File: config.mk
export PLATFORM = asap7
export DESIGN_NAME = mutex_lease_monitor
export DESIGN_NICKNAME = d
export VERILOG_FILES = /design/src/rtl/mutex_pkg.sv /design/src/rtl/mutex_sat_counter.sv /design/src/rtl/mutex_lease_monitor.sv
export SDC_FILE = /design/constraint.sdc
export NUM_CORES = 1
export LEC_CHECK = 0
export ABC_AREA = 1
export BUFFER_PORTS_ARGS = -buffer_cell BUFx4_ASAP7_75t_R
export CORE_ASPECT_RATIO = 1.1
export CORE_MARGIN = 1
export CORE_UTILIZATION = 34
export CORNER = TC
export DETAILED_ROUTE_END_ITERATION = 10
export GPL_ROUTABILITY_DRIVEN = 0
export SLEW_MARGIN = 5
export SYNTH_ARGS = -nofsm -noshare
export SYNTH_HDL_FRONTEND = slang
export SYNTH_SLANG_ARGS = --single-unit
File: constraint.sdc
# times in ps, capacitances in fF
create_clock -name clk -period 410 [get_ports clk]
set_input_delay 20.5 -clock clk [delete_from_list [all_inputs] [get_ports clk]]
set_output_delay 20.5 -clock clk [all_outputs]
set_load 0.5 [all_outputs]
File: src/rtl/mutex_pkg.sv
// Shared types and helpers for the mutex and its lease monitor.
package mutex_pkg;

  localparam int N_REQ_DEF = 4;
  // Widest grant vector the helper functions accept.
  localparam int MAX_REQ   = 32;

  typedef enum logic [1:0] {
    IDLE      = 2'd0,
    HELD      = 2'd1,
    REVOKE    = 2'd2,
    WAIT_DROP = 2'd3
  } lease_state_e;

  // Exactly one bit set.
  function automatic logic is_onehot(input logic [MAX_REQ-1:0] vec);
    return (vec != '0) && ((vec & (vec - MAX_REQ'(1))) == '0);
  endfunction

  // More than one bit set.
  function automatic logic is_multihot(input logic [MAX_REQ-1:0] vec);
    return (vec & (vec - MAX_REQ'(1))) != '0;
  endfunction

  // Index of the lowest set bit; 0 when the vector is zero.
  function automatic logic [4:0] onehot2idx(input logic [MAX_REQ-1:0] vec);
    logic [4:0] idx;
    idx = '0;
    for (int i = MAX_REQ - 1; i >= 0; i--) begin
      if (vec[i]) idx = 5'(i);
    end
    return idx;
  endfunction

endpackage

File: src/rtl/mutex_sat_counter.sv
// Saturating up-counter with a synchronous clear that beats the increment.
module mutex_sat_counter #(
  parameter int W = 16
) (
  input  logic         clk,
  input  logic         rst_n,
  input  logic         inc,
  input  logic         clr,
  output logic [W-1:0] q
);

  // Count up, stick at all-ones, clear has priority.
  always_ff @(posedge clk or negedge rst_n) begin
    if (!rst_n) begin
      q <= '0;
    end else if (clr) begin
      q <= '0;
    end else if (inc && (q != '1)) begin
      q <= q + W'(1);
    end
  end

endmodule

File: src/rtl/mutex_lease_monitor.sv
// Watches the mutex grant vector, times each lease, revokes overlong leases
// and records protocol errors and lease/timeout statistics.
//
// Handshake: grant_i is a level (one-hot or zero) owned by the mutex;
// release_i is a one-cycle strobe from the owner; revoke_o is a one-cycle
// strobe back to the mutex asking it to drop the owner's grant. No
// back-pressure exists on any of these signals.
module mutex_lease_monitor
  import mutex_pkg::*;
#(
  parameter int N_REQ    = N_REQ_DEF,
  parameter int MAX_HOLD = 64,
  parameter int CNT_W    = 16
) (
  input  logic                        clk,
  input  logic                        rst_n,
  input  logic [N_REQ-1:0]            grant_i,
  input  logic [N_REQ-1:0]            release_i,
  input  logic                        clr_i,
  output logic [N_REQ-1:0]            revoke_o,
  output logic                        owner_valid_o,
  output logic [$clog2(N_REQ)-1:0]    owner_id_o,
  output logic [$clog2(MAX_HOLD+1)-1:0] hold_cnt_o,
  output logic                        err_multi_o,
  output logic                        err_rel_o,
  output logic [CNT_W-1:0]            grant_cnt_o,
  output logic [CNT_W-1:0]            timeout_cnt_o
);

  localparam int ID_W = $clog2(N_REQ);
  localparam int HW   = $clog2(MAX_HOLD + 1);

  lease_state_e        state;
  logic [MAX_REQ-1:0]  g_ext;
  logic [N_REQ-1:0]    own_mask;
  logic [ID_W-1:0]     grant_idx;
  logic                grant_one;
  logic                grant_multi;
  logic                grant_own;
  logic                rel_own;
  logic                rel_other;
  logic                at_limit;
  logic                grant_inc;
  logic                timeout_inc;

  // Decode the grant/release vectors against the tracked owner.
  always_comb begin
    g_ext              = '0;
    g_ext[N_REQ-1:0]   = grant_i;
    grant_one          = is_onehot(g_ext);
    grant_multi        = is_multihot(g_ext);
    grant_idx          = ID_W'(onehot2idx(g_ext));
    own_mask           = N_REQ'(1) << owner_id_o;
    grant_own          = grant_i[owner_id_o];
    rel_own            = release_i[owner_id_o];
    rel_other          = |(release_i & ~own_mask);
    at_limit           = (hold_cnt_o == HW'(MAX_HOLD - 1));
    grant_inc          = 1'b0;
    timeout_inc        = 1'b0;
    case (state)
      IDLE:      grant_inc   = grant_one;
      HELD: begin
        grant_inc   = !grant_own && grant_one;
        timeout_inc = grant_own && !rel_own && at_limit;
      end
      WAIT_DROP: grant_inc   = !grant_own && grant_one;
      default:   grant_inc   = 1'b0;
    endcase
  end

  // Lease FSM: owner, hold counter and the revoke strobe.
  always_ff @(posedge clk or negedge rst_n) begin
    if (!rst_n) begin
      state         <= IDLE;
      owner_valid_o <= 1'b0;
      owner_id_o    <= '0;
      hold_cnt_o    <= '0;
      revoke_o      <= '0;
    end else begin
      revoke_o <= '0;
      case (state)
        IDLE: begin
          if (grant_one) begin
            state         <= HELD;
            owner_id_o    <= grant_idx;
            owner_valid_o <= 1'b1;
            hold_cnt_o    <= '0;
          end
        end
        HELD: begin
          if (!grant_own && grant_one) begin
            // Same-cycle handover to a different requester.
            owner_id_o <= grant_idx;
            hold_cnt_o <= '0;
          end else if (!grant_own || rel_own) begin
            state         <= IDLE;
            owner_valid_o <= 1'b0;
            hold_cnt_o    <= '0;
          end else if (at_limit) begin
            state      <= REVOKE;
            hold_cnt_o <= HW'(MAX_HOLD);
            revoke_o   <= own_mask;
          end else begin
            hold_cnt_o <= hold_cnt_o + HW'(1);
          end
        end
        REVOKE: begin
          state <= WAIT_DROP;
        end
        WAIT_DROP: begin
          if (!grant_own) begin
            if (grant_one) begin
              state      <= HELD;
              owner_id_o <= grant_idx;
              hold_cnt_o <= '0;
            end else begin
              state         <= IDLE;
              owner_valid_o <= 1'b0;
              hold_cnt_o    <= '0;
            end
          end
        end
        default: begin
          state         <= IDLE;
          owner_valid_o <= 1'b0;
          hold_cnt_o    <= '0;
        end
      endcase
    end
  end

  // Sticky protocol error flags; clear beats a coincident error.
  always_ff @(posedge clk or negedge rst_n) begin
    if (!rst_n) begin
      err_multi_o <= 1'b0;
      err_rel_o   <= 1'b0;
    end else if (clr_i) begin
      err_multi_o <= 1'b0;
      err_rel_o   <= 1'b0;
    end else begin
      if (grant_multi)                err_multi_o <= 1'b1;
      if (owner_valid_o && rel_other) err_rel_o   <= 1'b1;
    end
  end

  mutex_sat_counter #(.W(CNT_W)) u_grant_cnt (
    .clk   (clk),
    .rst_n (rst_n),
    .inc   (grant_inc),
    .clr   (clr_i),
    .q     (grant_cnt_o)
  );

  mutex_sat_counter #(.W(CNT_W)) u_timeout_cnt (
    .clk   (clk),
    .rst_n (rst_n),
    .inc   (timeout_inc),
    .clr   (clr_i),
    .q     (timeout_cnt_o)
  );

endmodule

==> results of run 1 <==
==> area by class of cell <==
cell class	instances	share of cell area [%]
timing repair buffer	70	10.9
multi-input combinational	266	44.7
clock inverter	2	0.300
inverter	72	5.19
tie	50	3.46
sequential	50	30.0
tap	94	4.33
clock buffer	6	1.13
==> metrics by stage <==
step                      instances  total power [mW]  area (um2)
final                           610             0.389        63.2
after global routing            610             0.409        63.2
after CTS                       610             0.394        63.2
after detailed placement        596             0.308        61.9
after global placement          596             0.307        61.9
after floorplan                 449             0.283        54.1
==> critical path, stage by stage, from the launching register on <==
cell and delay (ps):
DFFASRHQNx1_ASAP7_75t_R 99, INVx8_ASAP7_75t_R 22, NAND2x1_ASAP7_75t_R 13, AOI21x1_ASAP7_75t_R 28, NOR2x2_ASAP7_75t_R 31, NOR3x2_ASAP7_75t_R 37
NAND2x2_ASAP7_75t_R 41, NOR2x1_ASAP7_75t_R 36, NOR2x1_ASAP7_75t_R 18, NOR2x1_ASAP7_75t_R 12
==> registers in the layout, indices dropped and copies added, names as in the netlist <==
| name | cells |
|---|---|
| revoke_o | 4 |
| err_rel_o | 1 |
| u_timeout_cnt.q | 16 |
| u_grant_cnt.q | 16 |
| owner_id_o | 2 |
| owner_valid_o | 1 |
| err_multi_o | 1 |
| hold_cnt_o | 7 |
| state | 2 |
==> where the power goes <==
| group | total [mW] | internal [mW] | switching, mW |
|---|---|---|---|
| registers | 0.119 | 0.102 | 0.0169 |
| logic | 0.185 | 0.0666 | 0.119 |
| clock network | 0.0853 | 0.0353 | 0.0501 |
| total | 0.389 | 0.204 | 0.186 |
==> routing by layer <==
| metal | share of wire [%] | vias to the layer above | routed length (um) |
|---|---|---|---|
| M5 | 2.9 | 0 | 29 |
| M7 | 0 | - | 0 |
| M4 | 6.0 | 32 | 60 |
| M1 | - | 1425 | - |
| M3 | 50 | 146 | 501 |
| M2 | 41 | 1924 | 407 |
| M6 | 0 | 0 | 0 |
==> worst paths after layout <==
path	to	slack [ps]	depth (start not counted)
setup / recovery	u_timeout_cnt.q[1]	50	9
hold / removal	owner_id_o[0]	3	4
setup reg to reg	u_timeout_cnt.q[1]	50	9
hold reg to reg	hold_cnt_o[6]	62	1
max in group asynchronous	u_grant_cnt.q[12]	300	5
min in group asynchronous	u_timeout_cnt.q[5]	17	4
==> logic make-up after synthesis <==
| kind of cell | Yosys count | synth area share (%) |
|---|---|---|
| and+or+nand+nor | 180 | 34.7 |
| buffers and inverters | 83 | 8.98 |
| AOI/OAI and AO/OA | 73 | 15.7 |
| DFF | 50 | 36.5 |
| xor gates and xnor gates | 13 | 4.01 |
| other | 1 | 0.0842 |
==> placed cells by master, fill, tap and decap left out, types with 18 or more instances in the layout <==
cell,count
NOR2x1_ASAP7_75t_R,51
DFFASRHQNx1_ASAP7_75t_R,50
BUFx4_ASAP7_75t_R,63
TIEHIx1_ASAP7_75t_R,50
AND3x1_ASAP7_75t_R,18
NAND2x1_ASAP7_75t_R,67
NAND3x1_ASAP7_75t_R,19
AOI21x1_ASAP7_75t_R,18
OAI21x1_ASAP7_75t_R,23
INVx1_ASAP7_75t_R,70
==> impl_metrics.sql, run 1 <==
INSERT INTO impl_metrics (metric_group, metric, value, unit) VALUES
('run_status', 'run_status', 'finished clean', ''),
('grt', 'overflow', '0', ''),
('synth', 'synth_largest_type_area_fraction', '36.5', '%'),
('sta', 'finalMaxSlewViolations', '0', ''),
('clocking', 'cts_repair_resized_insts', '0', ''),
('grt', 'grt.m2_usage', '14.0', '%'),
('layout', 'fillCellCount', '778', ''),
('layout', 'multi_input_comb_area', '28.3', 'um2'),
('clocking', 'holdBufCountCts', '6', ''),
('sta', 'rsz0062_at_grt', 'false', ''),
('min_path', 'hold_path.startpoint', 'grant_i[1]', ''),
('synth', 'async_reset_ff_share', '100', '%'),
('sta', 'final.setup.worst_slack', '50.2', 'ps'),
('synth', 'synth_area_per_inst', '0.130', 'um2'),
('sta', 'slew_headroom', '62.7', '%'),
('power_and_ir_drop', 'power.density', '6160', 'nW/um2'),
('clocking', 'post_cts.repair.setup_buffers', '0', ''),
('synth', 'synth_cell_types', '31', ''),
('worst_setup_path', 'start_kind', 'flip-flop', ''),
('job', 'drv_cap', '0', ''),
('layout', 'final_util', '42.5', '%'),
('synth', 'yosys_register_bits', '50', ''),
('floorplanning', 'fp-row-count', '47', ''),
('floorplanning', 'fp.dieW', '13.8', 'um'),
('sta', 'final-setup-viol-count', '0', ''),
('worst_setup_path', 'timing.critical_path.from', 'owner_id_o[0]', ''),
('synth', 'synth-main-ff-cell', 'DFFASRHQNx1_ASAP7_75t_R', ''),
('grt', 'grt_start_max_net_pins', '29', ''),
('clocking', 'ctsHtreeMaxLevel', '2', ''),
('layout', 'n_antenna_cell', '0', ''),
('placement', 'place_worst_setup_slack', '50.1', 'ps'),
('clocking', 'cts_max_path_buffers', '2', ''),
('power_and_ir_drop', 'leakage_component_of_the_power', '48.5', 'nW'),
('floorplanning', 'dieArea', '206', 'um2'),
('floorplanning', 'initial_core_util', '34.9', '%'),
('route', 'via_count', '3527', ''),
('layout', 'area.sequential', '19.0', 'um2'),
('layout', 'layout.nets', '526', ''),
('power_and_ir_drop', 'vdd.ir_drop.worst', '0.00236', 'V'),
('grt', 'use_m4', '1.65', '%'),
('sta', 'finalHoldWorstSlack', '3.16', 'ps'),
('sta', 'clock_skew', '4.67', 'ps'),
('worst_setup_path', 'reg2reg_from', 'owner_id_o[0]', ''),
('worst_setup_path', 'critPathKind', 'flip-flop to flip-flop', ''),
('grt', 'globalRoutem3Util', '12.6', '%'),
('route', 'number_of_nets_still_failing_antenna_checks_after_routing', '0', ''),
('sta', 'worst-slew-pin-transition', '119', 'ps'),
('worst_setup_path', 'cp_max_fo', '17', ''),
('sta', 'clock.fmax', '2.78', 'GHz'),
('route', 'dr.pass1.iters', '2', ''),
('synth', 'synth_cells', '400', ''),
('grt', 'grt.busiest_layer', 'M2', ''),
('synth', 'synth_most_common_cell', 'INVx1_ASAP7_75t_R', ''),
('clocking', 'cts_made_buffers', '5', ''),
('clocking', 'clkLatencyLatePin', '60', 'ps'),
('worst_setup_path', 'critPathCaptureType', 'flip-flop', ''),
('layout', 'flow.area_growth_from_synthesis', '21.7', '%'),
('synth', 'yosys_warnings', '1', ''),
('route', 'detail_route.drc_violations', '0', ''),
('synth', 'synth_largest_area_cell', 'DFFASRHQNx1_ASAP7_75t_R', ''),
('worst_setup_path', 'worst_ep_required_time', '453', 'ps'),
('synth', 'synth_commonest_cells', 'INVx1_ASAP7_75t_R (70), NAND2x1_ASAP7_75t_R (67), NOR2x1_ASAP7_75t_R (51)', ''),
('sta', 'final_min_period_over_clock_period', '87.8', '%'),
('floorplanning', 'die_height', '15.0', 'um'),
('sta', 'crit_path_time_final', '360', 'ps'),
('placement', 'portBuffers', '58', ''),
('grt', 'first_global_vias', '3396', ''),
('placement', 'hpwl_reported_at_the_end_of_detailed_placement', '767', 'um'),
('floorplanning', 'core-area', '149', 'um2'),
('clocking', 'clk_root_buffer_cell', 'BUFx4_ASAP7_75t_R', ''),
('layout', 'post_route_cells_drive_above_1_share', '23.4', '%');
No activity file was read; power rests on OpenSTA's default activity.
==> inputs of run 2 (changes only) <==
--- a/config.mk
+++ b/config.mk
@@ -5,8 +5,8 @@
 export SDC_FILE = /design/constraint.sdc
 export NUM_CORES = 1
 export LEC_CHECK = 0
-export ABC_AREA = 1
 export BUFFER_PORTS_ARGS = -buffer_cell BUFx4_ASAP7_75t_R
+export CAP_MARGIN = 20
 export CORE_ASPECT_RATIO = 1.1
 export CORE_MARGIN = 1
 export CORE_UTILIZATION = 34
==> run 2 against run 1 <==
  * Synthesized cell count down 16%
  * Fmax down 2.8%
  * Largest power group unchanged
  * Core utilization up 0.060 points
  * Die area down 12%
  * Hold slack worse by 0.93 ps
  * First-iteration DRC count up 5.6%
  * Highest routed layer unchanged
  * Critical path depth down 4
  * Via count down 3.2%
  * Clock power down 11%
  * Non-clock buffer count down 3
  * Combinational power down 19%
  * Sequential share of layout area up 4.5 points
==> impl_metrics.sql, run 2 <==
INSERT INTO impl_metrics (metric_group, metric, value, unit) VALUES
('run_status', 'run_status', 'finished clean', ''),
('clocking', 'cts_repair_resized_insts', '0', ''),
('layout', 'multi_input_comb_area', '21.0', 'um2'),
('grt', 'grt_first_pass_wirelength', '1.52', 'mm'),
('clocking', 'post_cts.repair.setup_buffers', '0', ''),
('sta', 'worst-slew-pin-transition', '122', 'ps'),
('worst_setup_path', 'cp_max_fo', '11', ''),
('synth', 'synth_largest_type_area_fraction', '42.6', '%'),
('synth', 'synthesized_area_fraction_occupied_by_ao_oa_aoi_and_oai_cells', '20.5', '%'),
('synth', 'async_reset_ff_share', '100', '%'),
('synth', 'yosys_warnings', '1', ''),
('floorplanning', 'fp-row-count', '44', ''),
('power_and_ir_drop', 'power.density', '6200', 'nW/um2'),
('sta', 'final_min_period_over_clock_period', '90.3', '%'),
('sta', 'timing.final.hold_violations', '0', ''),
('sta', 'finalMaxSlewViolations', '0', ''),
('synth', 'mappedNetlistArea', '44.5', 'um2'),
('floorplanning', 'die_height', '14.0', 'um'),
('sta', 'clock_skew', '4.39', 'ps'),
('clocking', 'cts.sink_count', '50', ''),
('layout', 'registers_with_the_most_flip_flops', 'u_grant_cnt.q (16), u_timeout_cnt.q (16), hold_cnt_o (7)', ''),
('synth', 'post_synthesis_simple_gate_area_fraction', '25.2', '%'),
('route', 'dr.pass1.iters', '3', ''),
('synth', 'synth_cell_types', '38', ''),
('synth', 'main_combinational_cell_family_by_area_after_synthesis', 'simple AND/OR/NAND/NOR gates', ''),
('floorplanning', 'initial_core_util', '34.5', '%'),
('route', 'wl_per_cell', '1.77', 'um'),
('route', 'detail_route.drc_violations', '0', ''),
('sta', 'clock.fmax', '2.70', 'GHz'),
('power_and_ir_drop', 'leakage_component_of_the_power', '43.2', 'nW'),
('synth', 'synth_commonest_cells', 'INVx1_ASAP7_75t_R (62), DFFASRHQNx1_ASAP7_75t_R (50), AO21x1_ASAP7_75t_R (22)', ''),
('layout', 'layout_commonest_cell', 'BUFx4_ASAP7_75t_R', ''),
('layout', 'post_route_cells_drive_above_1_share', '29.3', '%'),
('sta', 'rsz0062_at_grt', 'false', ''),
('job', 'drv_cap', '0', ''),
('sta', 'totalNegativeSetupSlack', '0', 'ps'),
('placement', 'portBuffers', '58', ''),
('worst_setup_path', 'critPathCaptureType', 'flip-flop', ''),
('min_path', 'worstHoldPathType', 'primary input to async pin', ''),
('synth', 'synth_cells', '337', ''),
('clocking', 'clk_root_buffer_cell', 'BUFx4_ASAP7_75t_R', ''),
('synth', 'synth_most_common_cell', 'INVx1_ASAP7_75t_R', ''),
('synth', 'synth_area_per_inst', '0.132', 'um2'),
('layout', 'area.sequential', '19.0', 'um2'),
('layout', 'postLayoutCellArea', '54.9', 'um2'),
('layout', 'fillCellCount', '697', ''),
('worst_setup_path', 'critical_path_arrival', '414', 'ps'),
('grt', 'grt_start_max_net_pins', '31', ''),
('sta', 'final-setup-viol-count', '0', ''),
('sta', 'crit_path_time_final', '370', 'ps'),
('sta', 'slew_headroom', '61.8', '%'),
('grt', 'first_global_vias', '3160', ''),
('route', 'number_of_nets_still_failing_antenna_checks_after_routing', '0', ''),
('synth', 'synth-main-ff-cell', 'DFFASRHQNx1_ASAP7_75t_R', ''),
('floorplanning', 'dieArea', '181', 'um2'),
('synth', 'synth.area.top_cells', 'DFFASRHQNx1_ASAP7_75t_R (43%), INVx1_ASAP7_75t_R (6.1%), AO21x1_ASAP7_75t_R (4.3%), AND3x1_ASAP7_75t_R (4.1%), OR3x1_ASAP7_75t_R (3.9%)', ''),
('worst_setup_path', 'start_kind', 'flip-flop', ''),
('worst_setup_path', 'critPathKind', 'flip-flop to flip-flop', ''),
('route', 'drt_iter0_markers', '76', ''),
('clocking', 'clkLatencyLatePin', '60', 'ps'),
('placement', 'hpwl_reported_at_the_end_of_detailed_placement', '689', 'um'),
('grt', 'grt.total_usage', '6.39', '%'),
('placement', 'place_area', '53.8', 'um2'),
('synth', 'yosys_register_bits', '50', ''),
('clocking', 'clk_pin_slew', '30', 'ps'),
('route', 'routed_wl', '939', 'um'),
('clocking', 'cts_tree', 'built', ''),
('floorplanning', 'core-area', '129', 'um2'),
('synth', 'parity_gate_share_of_the_synthesized_area_counting_xor_and_xnor_cells', '1.08', '%'),
('clocking', 'cts_max_path_buffers', '2', ''),
('power_and_ir_drop', 'vdd.ir_drop.worst', '0.00302', 'V'),
('synth', 'yosysSeqAreaShare', '42.6', '%'),
('route', 'routedLengthm2', '385', 'um'),
('layout', 'n_antenna_cell', '0', ''),
('grt', 'overflow', '0', ''),
('synth', 'yosys.area_share.adder', '0.295', '%'),
('layout', 'layout.nets', '454', ''),
('clocking', 'ctsHtreeMaxLevel', '2', ''),
('route', 'detail_route.vias_per_cell', '6.42', ''),
('floorplanning', 'count_of_boundary_i_o_pins', '59', ''),
('clocking', 'cts_made_buffers', '5', ''),
('layout', 'most-common-layout-cells', 'BUFx4_ASAP7_75t_R (63), INVx1_ASAP7_75t_R (62), DFFASRHQNx1_ASAP7_75t_R (50), TIEHIx1_ASAP7_75t_R (50), AO21x1_ASAP7_75t_R (22)', ''),
('layout', 'flow.area_growth_from_synthesis', '23.5', '%'),
('route', 'via_count', '3414', ''),
('synth', 'synth_largest_area_cell', 'DFFASRHQNx1_ASAP7_75t_R', ''),
('route', 'wl_m3', '467', 'um'),
('worst_setup_path', 'worst_ep_required_time', '454', 'ps'),
('floorplanning', 'fp.dieW', '12.9', 'um'),
('route', 'm4WireLength', '65', 'um');
## run 2: area by class of cell
type	instances	area share (%)
Clock inverter	3	0.451
Sequential cell	50	34.5
Inverter	64	5.20
Timing Repair Buffer	67	12.1
Multi-Input combinational cell	205	38.2
Clock buffer	5	0.929
Tie cell	50	3.98
Tap cell	88	4.67
## run 2: final timing paths
check | from | endpoint | slack (ps) | cells past startpoint
setup / recovery | u_timeout_cnt.q[1] | u_timeout_cnt.q[15] | 40 | 5
hold / removal | rst_n | u_grant_cnt.q[10] | 2 | 3
setup reg to reg | u_timeout_cnt.q[1] | u_timeout_cnt.q[15] | 40 | 5
hold reg to reg | hold_cnt_o[5] | hold_cnt_o[5] | 59 | 1
max in group asynchronous | rst_n | u_timeout_cnt.q[4] | 322 | 4
min in group clk | grant_i[0] | owner_id_o[0] | 10 | 4
## run 2: per-layer routing
| layer | vias up | track usage, % | part of all wire, % |
|---|---|---|---|
| M1 | 1299 | - | - |
| M2 | 1920 | 15.0 | 41 |
| M3 | 164 | 12.6 | 50 |
| M4 | 31 | 2.06 | 6.9 |
| M5 | 0 | 1.52 | 2.3 |
| M6 | 0 | 0 | 0 |
| M7 | - | 0 | 0 |
## run 2: what timing repair did
action | CTS | global route
hold endpoints to repair | 54 | 1
endpoints found under the setup margin | 0 | 0
hold buffers | 4 | 1
## run 2: kinds of logic (layout without fill, tap and decap cells)
kind of cell               Yosys count  in the layout
DFF                                 50             50
AOI/OAI and AO/OA                   80             80
xor gates and xnor gates             3              3
buffers and inverters               81            139
and+or+nand+nor                    121            121
adders and majority gates            1              1
other                                1             50
## run 2: where the power goes
group	internal, mW	leakage, nW	switching (mW)
combinational	0.0705	35.1	0.0797
clock	0.0259	0.878	0.0503
sequential	0.0983	7.21	0.0157
## run 2: worst max-delay path, cell delays in order, from the launching register on
cell,delay [ps]
DFFASRHQNx1_ASAP7_75t_R,87
OR5x1_ASAP7_75t_R,62
OR4x1_ASAP7_75t_R,50
OR5x1_ASAP7_75t_R,84
OR5x1_ASAP7_75t_R,60
OAI21x1_ASAP7_75t_R,10
## run 2: metrics by stage
step,hold WS (ps),power (mW),setup slack [ps],std cells,util (%)
2_1_floorplan,-0.663,0.241,75.7,386,-
6_report,2.23,0.340,40.0,532,42.6
5_1_grt,1.84,0.357,26.3,532,42.6
4_1_cts,0.562,0.343,38.2,531,42.5
3_3_place_gp,50.1,0.266,39.9,519,41.7
3_5_place_dp,49.6,0.266,35.3,519,41.7
==> inputs of run 3 (changes only) <==
--- a/config.mk
+++ b/config.mk
@@ -8,11 +8,11 @@
 export BUFFER_PORTS_ARGS = -buffer_cell BUFx4_ASAP7_75t_R
 export CAP_MARGIN = 20
 export CORE_ASPECT_RATIO = 1.1
-export CORE_MARGIN = 1
-export CORE_UTILIZATION = 34
+export CORE_UTILIZATION = 46
 export CORNER = TC
 export DETAILED_ROUTE_END_ITERATION = 10
 export GPL_ROUTABILITY_DRIVEN = 0
+export PLACE_DENSITY = 0.69
 export SLEW_MARGIN = 5
 export SYNTH_ARGS = -nofsm -noshare
 export SYNTH_HDL_FRONTEND = slang
==> run 3 against run 2 <==
  * Via count shrank 3.3%
  * Largest power group unchanged
  * Clock-buffer cell count is 1 higher
  * Clock skew grew 3.1 ps
  * Setup slack worse by 0.56 ps
  * Combinational power is essentially flat
==> impl_metrics.sql, run 3 (same netlist as run 2, synthesis figures left out) <==
INSERT INTO impl_metrics (metric_group, metric, value, unit) VALUES
('run_status', 'run_status', 'finished clean', ''),
('sta', 'slew_headroom', '31.5', '%'),
('worst_setup_path', 'critPathCaptureType', 'flip-flop', ''),
('worst_setup_path', 'cp_cell_sequence', 'NAND2x1 -> OA211x2 -> OR2x2 -> OR5x1 -> OR5x1 -> OAI21x1', ''),
('grt', 'grt_first_pass_wirelength', '1.42', 'mm'),
('sta', 'totalNegativeSetupSlack', '0', 'ps'),
('clocking', 'clk_root_buffer_cell', 'BUFx2_ASAP7_75t_R', ''),
('clocking', 'cts_made_buffers', '5', ''),
('worst_setup_path', 'worst_path_largest_cell_delay', '107', 'ps'),
('floorplanning', 'initial_core_util', '47.6', '%'),
('route', 'routedLengthm2', '311', 'um'),
('sta', 'clock.fmax', '2.70', 'GHz'),
('sta', 'worst-slew-pin-transition', '219', 'ps'),
('layout', 'post_route_cells_drive_above_1_share', '29.3', '%'),
('route', 'via_count', '3301', ''),
('layout', 'final_util', '58.4', '%'),
('sta', 'clock_skew', '7.44', 'ps'),
('route', 'm4WireLength', '80', 'um'),
('route', 'drt_iter0_markers', '84', ''),
('worst_setup_path', 'worst_ep_required_time', '450', 'ps'),
('placement', 'portBuffers', '58', ''),
('sta', 'crit_path_time_final', '371', 'ps'),
('route', 'detail_route.vias_per_cell', '6.37', ''),
('clocking', 'cts_repair_resized_insts', '0', ''),
('grt', 'overflow', '0', ''),
('worst_setup_path', 'crit_path_top_delay_cell', 'DFFASRHQNx1_ASAP7_75t_R', ''),
('sta', 'rsz0062_at_grt', 'false', ''),
('grt', 'grt_start_max_net_pins', '51', ''),
('layout', 'registers_with_the_most_flip_flops', 'u_grant_cnt.q (16), u_timeout_cnt.q (16), hold_cnt_o (7)', ''),
('worst_setup_path', 'start_kind', 'flip-flop', ''),
('clocking', 'ctsHtreeMaxLevel', '2', ''),
('sta', 'timing.final.hold_violations', '0', ''),
('grt', 'grt.total_usage', '7.78', '%'),
('clocking', 'cts.sink_count', '50', ''),
('floorplanning', 'dieArea', '140', 'um2'),
('min_path', 'worstHoldPathType', 'primary input to flip-flop', ''),
('sta', 'final_min_period_over_clock_period', '90.4', '%'),
('floorplanning', 'die_height', '12.3', 'um'),
('clocking', 'cts_max_path_buffers', '2', ''),
('sta', 'finalHoldWorstSlack', '3.84', 'ps'),
('grt', 'first_global_vias', '3172', ''),
('power_and_ir_drop', 'power.density', '6190', 'nW/um2'),
('route', 'wl_per_cell', '1.65', 'um'),
('layout', 'n_antenna_cell', '0', ''),
('layout', 'layout_commonest_cell', 'INVx1_ASAP7_75t_R', ''),
('layout', 'flow.area_growth_from_synthesis', '22.6', '%'),
('worst_setup_path', 'cp_num_buf_inv', '0', ''),
('worst_setup_path', 'critical_path_arrival', '410', 'ps'),
('worst_setup_path', 'cp_max_fo', '12', ''),
('power_and_ir_drop', 'vdd.ir_drop.worst', '0.00225', 'V'),
('floorplanning', 'fp-row-count', '37', ''),
('clocking', 'cts_tree', 'built', ''),
('worst_setup_path', 'critical_path.top_delay_family', 'simple AND/OR/NAND/NOR gates', ''),
('sta', 'final-setup-viol-count', '0', ''),
('layout', 'layout.nets', '454', ''),
('clocking', 'clk_pin_slew', '45', 'ps'),
('layout', 'most-common-layout-cells', 'INVx1_ASAP7_75t_R (62), BUFx4_ASAP7_75t_R (58), DFFASRHQNx1_ASAP7_75t_R (50), TIEHIx1_ASAP7_75t_R (50), AO21x1_ASAP7_75t_R (22)', ''),
('route', 'number_of_nets_still_failing_antenna_checks_after_routing', '0', ''),
('worst_setup_path', 'r2r_setup_slack', '39', 'ps'),
('placement', 'hpwl_reported_at_the_end_of_detailed_placement', '648', 'um'),
('floorplanning', 'fp.dieW', '11.4', 'um'),
('power_and_ir_drop', 'leakage_component_of_the_power', '43.3', 'nW'),
('worst_setup_path', 'path_common_cell', 'OR5x1_ASAP7_75t_R', ''),
('route', 'dr.pass1.iters', '4', ''),
('clocking', 'clkLatencyLatePin', '61', 'ps'),
('route', 'routed_wl', '856', 'um'),
('worst_setup_path', 'critPathKind', 'flip-flop to flip-flop', ''),
('sta', 'finalMaxSlewViolations', '0', ''),
('route', 'detail_route.drc_violations', '0', ''),
('floorplanning', 'count_of_boundary_i_o_pins', '59', ''),
('floorplanning', 'core-area', '93.3', 'um2'),
('route', 'wl_m3', '432', 'um'),
('job', 'drv_cap', '0', '');
run 3: report_power, final:
part	switching (mW)	internal (mW)	total, mW
clock network	0.0498	0.0256	0.0754
registers	0.0158	0.0979	0.114
logic	0.0780	0.0703	0.148
run 3: per-layer routing:
metal / global-route usage (%) / part of all wire [%]
M6: 0 / 0
M7: 0 / 0
M5: 2.47 / 3.7
M3: 15.8 / 50
M4: 2.60 / 9.3
M2: 17.3 / 36
run 3: cell type report:
class | count | area, um2
multi-input cells | 205 | 21.0
clock inverters | 2 | 0.190
flip-flops and latches | 50 | 19.0
clock buffers | 6 | 0.569
tie cells | 50 | 2.19
well taps | 74 | 2.16
inverters | 64 | 2.86
fillers | 557 | 38.8
repair buffers | 67 | 6.63
run 3: worst paths after layout:
| kind | startpoint | endpoint | cells past startpoint |
|---|---|---|---|
| hold reg to reg | hold_cnt_o[5] | hold_cnt_o[5] | 1 |
| hold / removal | grant_i[0] | owner_id_o[0] | 4 |
| setup / recovery | owner_id_o[0] | u_timeout_cnt.q[15] | 6 |
| setup reg to reg | owner_id_o[0] | u_timeout_cnt.q[15] | 6 |
| min in group asynchronous | rst_n | u_grant_cnt.q[2] | 3 |
| max in group asynchronous | rst_n | hold_cnt_o[4] | 3 |
run 3: stage by stage:
stage	cells	total power [mW]	instance area, um2	worst slack [ps]
3_5_place_dp	505	0.265	53.4	45.4
4_1_cts	518	0.340	54.5	40.1
5_1_grt	518	0.352	54.5	28.9
6_report	518	0.337	54.5	39.4
2_1_floorplan	386	0.241	46.6	75.7
3_3_place_gp	505	0.263	53.4	49.2
run 3: repair_timing:
action | 4_1_cts | 5_1_grt
setup buffers | 0 | 0
endpoints found under the hold margin | 61 | 0
hold buffers | 5 | 0
run 3: worst min-delay path: cells and delay by family:
| family | cells | cell delay, ps |
|---|---|---|
| buffers and inverters | 2 | 32 |
| AND/OR/NAND/NOR | 1 | 15 |
| AO/OA/AOI/OAI | 1 | 17 |
